### src/rtl/res_pack_if.sv
// -----------------------------------------------------------------------------
// res_pack_if -- bus bundle between the result packer and its environment.
//
// Optional feature macro: RES_PACK_THR_EN (adds the thr threshold input).
//
// Signals:
//   start     env -> dut  single-cycle pack request
//   res_rd    dut -> env  result-memory read strobe
//   res_addr  dut -> env  result-memory pixel address (row*128+col)
//   res_di    env -> dut  result-memory data, valid one cycle after res_rd
//   pk_wr     dut -> env  packed-word write strobe
//   pk_addr   dut -> env  packed-word address
//   pk_do     dut -> env  packed word, bit 15 = lowest pixel address
//   fg_cnt    dut -> env  foreground pixel count, valid while done is high
//   done      dut -> env  one-cycle completion pulse
//   thr       env -> dut  foreground threshold (RES_PACK_THR_EN only)
//
// Handshake: res_rd is a fire-and-forget strobe; the memory must return
// res_di exactly one cycle later with no back-pressure. pk_wr is likewise
// a one-cycle strobe that the packed-word store must accept unconditionally.
// -----------------------------------------------------------------------------
interface res_pack_if;
   logic        start;
   logic        res_rd;
   logic [13:0] res_addr;
   logic [7:0]  res_di;
   logic        pk_wr;
   logic [9:0]  pk_addr;
   logic [15:0] pk_do;
   logic [14:0] fg_cnt;
   logic        done;
`ifdef RES_PACK_THR_EN
   logic [7:0]  thr;

   modport master (
      input  start, res_di, thr,
      output res_rd, res_addr, pk_wr, pk_addr, pk_do, fg_cnt, done
   );
   modport slave (
      output start, res_di, thr,
      input  res_rd, res_addr, pk_wr, pk_addr, pk_do, fg_cnt, done
   );
`else
   modport master (
      input  start, res_di,
      output res_rd, res_addr, pk_wr, pk_addr, pk_do, fg_cnt, done
   );
   modport slave (
      output start, res_di,
      input  res_rd, res_addr, pk_wr, pk_addr, pk_do, fg_cnt, done
   );
`endif
endinterface

### src/rtl/res_pack.sv
// -----------------------------------------------------------------------------
// res_pack -- reads a 128x128 byte result image and packs it into 1024
// 16-bit foreground bitmap words, counting foreground pixels on the way.
//
// Optional feature macro: RES_PACK_THR_EN. When defined, foreground means
// res_di > thr (thr captured when start is accepted); otherwise foreground
// means res_di != 0.
//
// Ports:
//   clk          in   sole clock, rising edge
//   reset        in   asynchronous active-high reset
//   bus          res_pack_if.master (start, memory read port, packed write
//                port, fg_cnt, done, optional thr)
//   dbg_state_o  out  current FSM state (IDLE=0, READ=1, DRAIN=2, FIN=3)
//
// Timing (cycle 1 = first cycle after the start-accepting edge):
//   cycle c in 1..16384 : res_rd=1, res_addr=c-1
//   end of cycle c+1    : pixel c-1 shifted into the pack register
//   cycle 16w+18        : pk_wr with word w
//   cycle 16387         : done (FIN)
// -----------------------------------------------------------------------------
module res_pack (
   input  logic              clk,
   input  logic              reset,
   res_pack_if.master        bus,
   output logic [1:0]        dbg_state_o
);

   typedef enum logic [1:0] {
      IDLE  = 2'd0,
      READ  = 2'd1,
      DRAIN = 2'd2,
      FIN   = 2'd3
   } state_t;

   state_t      state_q;
   logic        res_rd_q;
   logic [13:0] res_addr_q;
   logic        smp_vld_q;   // res_di carries a requested pixel this cycle
   logic [15:0] shift_q;
   logic [3:0]  bit_cnt_q;
   logic [9:0]  word_q;
   logic        pk_wr_q;
   logic [9:0]  pk_addr_q;
   logic [15:0] pk_do_q;
   logic [14:0] fg_cnt_q;
   logic        done_q;
   logic        pix_fg;
   logic [15:0] shift_d;

`ifdef RES_PACK_THR_EN
   logic [7:0]  thr_q;
   assign pix_fg = (bus.res_di > thr_q);
`else
   assign pix_fg = (bus.res_di != 8'd0);
`endif

   // Newest pixel enters at bit 0, so after 16 shifts the oldest (lowest
   // address) pixel sits in bit 15.
   assign shift_d = {shift_q[14:0], pix_fg};

   always_ff @(posedge clk or posedge reset) begin
      if (reset) begin
         state_q    <= IDLE;
         res_rd_q   <= 1'b0;
         res_addr_q <= 14'd0;
         smp_vld_q  <= 1'b0;
         shift_q    <= 16'd0;
         bit_cnt_q  <= 4'd0;
         word_q     <= 10'd0;
         pk_wr_q    <= 1'b0;
         pk_addr_q  <= 10'd0;
         pk_do_q    <= 16'd0;
         fg_cnt_q   <= 15'd0;
         done_q     <= 1'b0;
`ifdef RES_PACK_THR_EN
         thr_q      <= 8'd0;
`endif
      end else begin
         pk_wr_q   <= 1'b0;
         done_q    <= 1'b0;
         // Read data lags the strobe by one cycle.
         smp_vld_q <= res_rd_q;

         if (smp_vld_q) begin
            shift_q   <= shift_d;
            bit_cnt_q <= bit_cnt_q + 4'd1;
            fg_cnt_q  <= fg_cnt_q + {14'd0, pix_fg};
            if (bit_cnt_q == 4'd15) begin
               pk_wr_q   <= 1'b1;
               pk_addr_q <= word_q;
               pk_do_q   <= shift_d;
               word_q    <= word_q + 10'd1;
            end
         end

         case (state_q)
            IDLE: begin
               if (bus.start) begin
                  state_q    <= READ;
                  res_rd_q   <= 1'b1;
                  res_addr_q <= 14'd0;
                  fg_cnt_q   <= 15'd0;
                  shift_q    <= 16'd0;
                  bit_cnt_q  <= 4'd0;
                  word_q     <= 10'd0;
`ifdef RES_PACK_THR_EN
                  thr_q      <= bus.thr;
`endif
               end
            end
            READ: begin
               if (res_addr_q == 14'd16383) begin
                  state_q    <= DRAIN;
                  res_rd_q   <= 1'b0;
                  res_addr_q <= 14'd0;
               end else begin
                  res_addr_q <= res_addr_q + 14'd1;
               end
            end
            DRAIN: begin
               // The final word is on the write port this cycle.
               if (pk_wr_q && (pk_addr_q == 10'd1023)) begin
                  state_q <= FIN;
                  done_q  <= 1'b1;
               end
            end
            FIN: begin
               state_q <= IDLE;
            end
            default: begin
               state_q <= IDLE;
            end
         endcase
      end
   end

   assign bus.res_rd   = res_rd_q;
   assign bus.res_addr = res_addr_q;
   assign bus.pk_wr    = pk_wr_q;
   assign bus.pk_addr  = pk_addr_q;
   assign bus.pk_do    = pk_do_q;
   assign bus.fg_cnt   = fg_cnt_q;
   assign bus.done     = done_q;
   assign dbg_state_o  = state_q;

endmodule
### src/flat_wrapper.sv
// flat-port wrapper written by rule: the top's interface ports become plain ports
module res_pack_flat 
  (clk, reset, dbg_state_o, bus_start, bus_res_di, bus_res_rd, bus_res_addr, bus_pk_wr, bus_pk_addr, bus_pk_do, bus_fg_cnt, bus_done);
  res_pack_if bus_i ();
  input  logic clk;
  input  logic reset;
  output logic [1:0] dbg_state_o;
  input wire logic [$bits(bus_i.start)-1:0] bus_start;
  input wire logic [$bits(bus_i.res_di)-1:0] bus_res_di;
  output wire logic [$bits(bus_i.res_rd)-1:0] bus_res_rd;
  output wire logic [$bits(bus_i.res_addr)-1:0] bus_res_addr;
  output wire logic [$bits(bus_i.pk_wr)-1:0] bus_pk_wr;
  output wire logic [$bits(bus_i.pk_addr)-1:0] bus_pk_addr;
  output wire logic [$bits(bus_i.pk_do)-1:0] bus_pk_do;
  output wire logic [$bits(bus_i.fg_cnt)-1:0] bus_fg_cnt;
  output wire logic [$bits(bus_i.done)-1:0] bus_done;
  assign bus_i.start = bus_start;
  assign bus_i.res_di = bus_res_di;
  assign bus_res_rd = bus_i.res_rd;
  assign bus_res_addr = bus_i.res_addr;
  assign bus_pk_wr = bus_i.pk_wr;
  assign bus_pk_addr = bus_i.pk_addr;
  assign bus_pk_do = bus_i.pk_do;
  assign bus_fg_cnt = bus_i.fg_cnt;
  assign bus_done = bus_i.done;
  res_pack u_core (.clk(clk), .reset(reset), .bus(bus_i), .dbg_state_o(dbg_state_o));
endmodule
### config.mk
export PLATFORM = ihp-sg13g2
export DESIGN_NAME = res_pack_flat
export DESIGN_NICKNAME = d
export VERILOG_FILES = /design/src/rtl/res_pack_if.sv /design/src/rtl/res_pack.sv /design/src/flat_wrapper.sv
export SDC_FILE = /design/constraint.sdc
export NUM_CORES = 1
export LEC_CHECK = 0
export BUFFER_PORTS_ARGS = -buffer_cell sg13g2_buf_4
export CORE_MARGIN = 30
export CORE_UTILIZATION = 61
export DETAILED_ROUTE_END_ITERATION = 16
export PLACE_DENSITY = 0.93
export SLEW_MARGIN = 20
export SYNTH_ARGS = -nofsm -noshare
export SYNTH_HDL_FRONTEND = slang
export SYNTH_SLANG_ARGS = --single-unit
### constraint.sdc
create_clock -name clk -period 4.4 [get_ports clk]
set_input_delay 0.44 -clock clk [delete_from_list [all_inputs] [get_ports clk]]
set_output_delay 0.44 -clock clk [all_outputs]
set_load 0.02 [all_outputs]
==> impl_metrics.tcl, run 1 <==
set metrics [dict create \
    outcome "finished with violations" \
    failed_checks "max-fanout violations" \
    insertedDiodeCount 0 \
    cts_tree "done" \
    avgSynthCellArea_um2 19.1 \
    yosysWarnings 1 \
    vias 3231 \
    wl_per_cell_um 27.5 \
    initial_core_util 0.625 \
    rows 29 \
    ys_ff_latch 90 \
    vias_per_cell 6.31 \
    wl_metal3_um 5750 \
    path_cells "and4_1 -> nand2_1 -> buf_1 -> buf_1 -> buf_1 -> mux2_1" \
    clock_skew_ps 4.71 \
    finalHoldViolCount 0 \
    worst_slew_pin_slew_ps 413 \
    intPower_uw 1950 \
    die_w_um 172 \
    required_ps 4610 \
    cts_resized 0 \
    yosysSeqAreaShare 0.575 \
    setup_violations 0 \
    wirelength_um 14100 \
    grt_max_degree 17 \
    postCtsSetupRepairBufs 0 \
    syn-num-nets 412 \
    rsz0062_at_grt "false" \
    grt_overflow 0 \
    p_comb_frac 0.222 \
    pin_count 71 \
    cts-root-buf "buf_4" \
    min_path_type "reg2reg" \
    power.leakage_uw 0.263 \
    ir_worst_vdd_v 0.00237 \
    critPathCaptureType "flop" \
    cts_hold_buf 0 \
    grt_pass1_vias 3216 \
    drv_fanout 1 \
    track_usage 0.0662 \
    dp_cells 489 \
    clk_latency_ps 330 \
    place_hpwl_um 11200 \
    gp_congestion 0.553 \
    portBuffers 70 \
    path_max_fanout 8 \
    antenna_left 0 \
    p_switching_uw 595 \
    relSlewSlack 0.835 \
    h-tree-depth 4 \
    route.detailed.drc 0 \
    worstSetupPathType "reg2reg" \
    cp_top_family "buffers and inverters" \
    fmax_mhz 674 \
    crit_slowest_cell "dfrbpq_1" \
    dr.pass1.iters 4 \
    final_common_cell "dfrbpq_1" \
    mostFrequentLayoutCells "90 x dfrbpq_1, 71 x buf_4, 54 x nor2_1" \
    die-area_mm2 0.0296 \
    worstPathArrival_ps 1700 \
    drv_slew 0 \
    p_seq_frac 0.590 \
    clock-sinks 90 \
    cp_common_cell "buf_1" \
    fin_crit_ps 1480 \
    synth_cell_type_count 28 \
    swShare 0.234 \
    drtIter0Drc 174 \
    path_clk_slew_ps 40 \
    wl_metal4_um 431 \
    start_kind "flop" \
    worst-path-buf-inv 3 \
    pwr_density_cell_mw_per_mm2 277 \
    final.period_utilization 0.337 \
    nets 519 \
    synth_cells 401 \
    drive_gt1_frac 0.186 \
    grt_pass1_wl_um 22100 \
    core_area_mm2 0.0123 \
    wl_metal2_um 7880 \
    critPathMaxStageDelay_ps 220 \
    syn_area_mm2 0.00767 \
    numCtsBuffers 17 \
    die_h_um 172 \
    fin_setup_tns_ps 0 \
    p_clk_frac 0.188 \
    clockBufferDepth 2 \
    nWellTaps 0 \
    syn_to_final_growth_pct 19.8 \
    maxCapViolations 0 \
    grt_antenna_before_repair 0 \
    layout.cells.non_filler 512 \
]
power groups by stage:
stage / Clock (uW) / Combinational [uW] / Sequential (uW)
after global routing: 513 / 613 / 1520
after floorplan: 0 / 215 / 1570
after detailed placement: 0 / 577 / 1510
after CTS: 484 / 579 / 1500
after global placement: 0 / 559 / 1500
final: 477 / 564 / 1500
cell usage after synthesis:
master / instances / area [um^2]
and3_2: 1 / 12.7
buf_2: 4 / 36.3
or3_1: 3 / 38.1
inv_1: 16 / 87.1
nand2_1: 24 / 174
dfrbpq_1: 90 / 4410
nand3_1: 21 / 191
xor2_1: 5 / 72.6
a21o_1: 3 / 38.1
nand3b_1: 4 / 50.8
buf_4: 2 / 29.0
buf_1: 11 / 79.8
nand2b_1: 4 / 36.3
xnor2_1: 11 / 160
nor4_1: 6 / 65.3
mux2_1: 39 / 708
nor2_2: 1 / 10.9
a21oi_1: 23 / 209
and2_1: 28 / 254
a22oi_1: 4 / 43.4
and4_1: 3 / 43.5
or2_1: 3 / 27.2
nor4_2: 6 / 131
nor2_1: 54 / 392
buf_8: 2 / 47.2
nand4_1: 12 / 131
o21ai_1: 12 / 109
nor3_1: 9 / 81.6
final cells by class:
type | instances | area (um^2)
clock buffers | 17 | 392
clock inverters | 6 | 32.7
fillers | 508 | 3080
inverters | 16 | 87.1
multi-input cells | 276 | 2980
flip-flops and latches | 90 | 4410
repair buffers | 107 | 1280
sequential cells by signal, summed over array words and instances, names as in the netlist:
register,cells
u_core.dbg_state_o,2
u_core.shift_q,15
u_core.bit_cnt_q,4
u_core.bus.pk_addr,10
u_core.bus.done,1
u_core.bus.fg_cnt,15
u_core.bus.res_addr,14
u_core.word_q,10
u_core.bus.pk_do,16
u_core.smp_vld_q,1
u_core.bus.res_rd,1
u_core.bus.pk_wr,1
cells by family after synthesis:
| kind of cell | Yosys count | synth area share |
|---|---|---|
| compound gates | 42 | 0.0521 |
| mux | 39 | 0.0923 |
| xor+xnor | 16 | 0.0303 |
| simple gates | 179 | 0.214 |
| buf+inv | 35 | 0.0365 |
| flops | 90 | 0.575 |
metal layers:
layer	global-route usage	up-vias	share of wire
Metal1	-	1673	-
Metal3	0.0956	87	0.41
Metal2	0.179	1469	0.56
Metal4	0	2	0.031
Metal5	0	-	0.00099
path summary, 6_finish.rpt:
check | startpoint | endpoint | slack [ps] | cells past startpoint
min reg2reg | u_core.bus.res_rd$_DFFE_PP0P_ | u_core.smp_vld_q$_DFF_PP0_ | 240 | 0
min in group asynchronous | reset | u_core.word_q[3]$_DFF_PP0_ | 370 | 2
max | u_core.bit_cnt_q[0]$_DFF_PP0_ | u_core.bus.pk_do[1]$_DFFE_PP0P_ | 2920 | 6
max reg2reg | u_core.bit_cnt_q[0]$_DFF_PP0_ | u_core.bus.pk_do[1]$_DFFE_PP0P_ | 2920 | 6
max in group asynchronous | reset | u_core.bus.fg_cnt[13]$_DFF_PP0_ | 3060 | 6
min | u_core.bus.res_rd$_DFFE_PP0P_ | u_core.smp_vld_q$_DFF_PP0_ | 240 | 0
metrics by stage:
stage | instance area [um^2] | util | hold WS, ps | total power [uW] | setup WS (ps)
finish | 9180 | 0.749 | 236 | 2540 | 2920
global route | 9180 | 0.749 | 239 | 2650 | 2800
CTS | 9180 | 0.749 | 232 | 2570 | 2910
detailed placement | 8760 | 0.714 | 227 | 2090 | 2710
global placement | 8760 | 0.714 | 237 | 2060 | 2780
floorplan | 7670 | - | 269 | 1780 | 2200
worst register-to-register path, stage by stage, from the launching register on:
cell	delay, ps
dfrbpq_1	220
and4_1	220
nand2_1	180
buf_1	200
buf_1	190
buf_1	190
mux2_1	160
Power figures use the tool's default switching activity.
==> run 2, diff against run 1 <==
Settings changed: CORE_UTILIZATION 61 to 51, PLACE_DENSITY 0.93 to 0.83.
Clock period 4.4 ns to 1.3 ns, I/O delays scaled along.
==> impl_metrics.tcl, run 2 (synthesis results as in run 1) <==
set metrics [dict create \
    vias_per_cell 6.01 \
    die_w_um 183 \
    route.detailed.drc 0 \
    drive_gt1_frac 0.205 \
    min_path_type "in2async" \
    grt_pass1_vias 3179 \
    dp_cells 495 \
    maxCapViolations 0 \
    multi_input_area_mm2 0.00298 \
    die_h_um 183 \
    clk_latency_ps 330 \
    gr-usage-metal2 0.146 \
    power.leakage_uw 0.408 \
    drtIter0Drc 146 \
    track_usage 0.0560 \
    clock-sinks 90 \
    antenna_left 0 \
    syn_to_final_growth_pct 21.1 \
    largest_reg_flops 16 \
    setup_violations 0 \
    required_ps 1510 \
    grt_antenna_before_repair 0 \
    fin_crit_ps 1240 \
    worstPathArrival_ps 1450 \
    grt.busiest_layer "Metal2" \
    insertedDiodeCount 0 \
    dr.pass1.iters 4 \
    pwr_density_cell_mw_per_mm2 924 \
    cts_tree "done" \
    wirelength_um 13600 \
    gp_congestion 0.529 \
    place_hpwl_um 10900 \
    start_kind "flop" \
    finalPower_uw 8570 \
    worst_slack_ps 60.1 \
    nWellTaps 0 \
    path_clk_slew_ps 30 \
    fmax_mhz 806 \
    regArea_mm2 0.00441 \
    die-area_mm2 0.0333 \
    rows 32 \
    finalHoldViolCount 0 \
    worst_slew_pin_slew_ps 281 \
    nets 525 \
    path_max_fanout 8 \
    portBuffers 70 \
    place_ws_ps 17.6 \
    vias 3111 \
    grt_max_degree 17 \
    ir_worst_vdd_v 0.0109 \
    final_common_cell "dfrbpq_1" \
    grt_use_metal4 0 \
    layout.cells.non_filler 518 \
    h-tree-depth 4 \
    initial_core_util 0.520 \
    drv_fanout 1 \
    critPathCaptureType "flop" \
    outcome "finished with violations" \
    clockBufferDepth 2 \
    fin_setup_tns_ps 0 \
    pin_count 71 \
    clock_skew_ps 2.31 \
    grt_pass1_wl_um 21600 \
    mostFrequentLayoutCells "90 x dfrbpq_1, 72 x buf_4, 54 x nor2_1" \
    rsz0062_at_grt "false" \
    fin_util 0.629 \
    fillCellCount 727 \
    grt_use_metal3 0.0852 \
    numCtsBuffers 17 \
    core_area_mm2 0.0147 \
    drv_slew 0 \
    grt_overflow 0 \
    relSlewSlack 0.888 \
    cts-root-buf "buf_4" \
    worstSetupPathType "reg2reg" \
    final.period_utilization 0.954 \
    wl_per_cell_um 26.3 \
    failed_checks "max-fanout violations" \
]
## run 2: power by group
| group | switching, uW | internal, uW |
|---|---|---|
| clock network | 653 | 940 |
| registers | 469 | 4610 |
| logic | 857 | 1050 |
## run 2: worst max-delay path, stage by stage, from the launching register on
cell      delay [ps]
dfrbpq_1         240
and3_2           190
nand4_1          150
buf_2            180
nor4_2           170
mux2_1           190
## run 2: what timing repair did
| item | 4_1_cts | 5_1_grt |
|---|---|---|
| hold buffers | 0 | 0 |
| resized for setup | 0 | 1 |
| endpoints found under the setup margin | 0 | 5 |
| setup buffers | 0 | 0 |
## run 2: final timing paths
| path | from | to | slack (ps) | cells after the start |
|---|---|---|---|---|
| max | u_core.bus.fg_cnt[1]$_DFF_PP0_ | u_core.bus.fg_cnt[10]$_DFF_PP0_ | 60 | 5 |
| min | reset | u_core.word_q[5]$_DFF_PP0_ | 30 | 2 |
| max reg2reg | u_core.bus.fg_cnt[1]$_DFF_PP0_ | u_core.bus.fg_cnt[10]$_DFF_PP0_ | 60 | 5 |
| min reg2reg | u_core.bus.res_rd$_DFFE_PP0P_ | u_core.smp_vld_q$_DFF_PP0_ | 240 | 0 |
| max in group asynchronous | reset | u_core.bus.fg_cnt[11]$_DFF_PP0_ | 850 | 4 |
| min in group clk | bus_start | u_core.bus.res_rd$_DFFE_PP0P_ | 110 | 4 |
## run 2: layer usage
layer	vias to the layer above	routed length, um
Metal5	-	0
Metal4	0	324
Metal3	59	5760
Metal2	1369	7540
Metal1	1683	-
## run 2: cell type report
cell class	instances	area share
clock buffer	17	0.0422
timing repair buffer	113	0.149
sequential	90	0.475
inverter	16	0.00958
multi-input combinational	276	0.321
clock inverter	6	0.00352
## run 2: metrics by stage
step	hold WS [ps]	instance area, um^2
CTS	9.96	9280
global route	2.43	9280
finish	28.6	9280
global placement	229	8850
detailed placement	232	8850
floorplan	269	7670
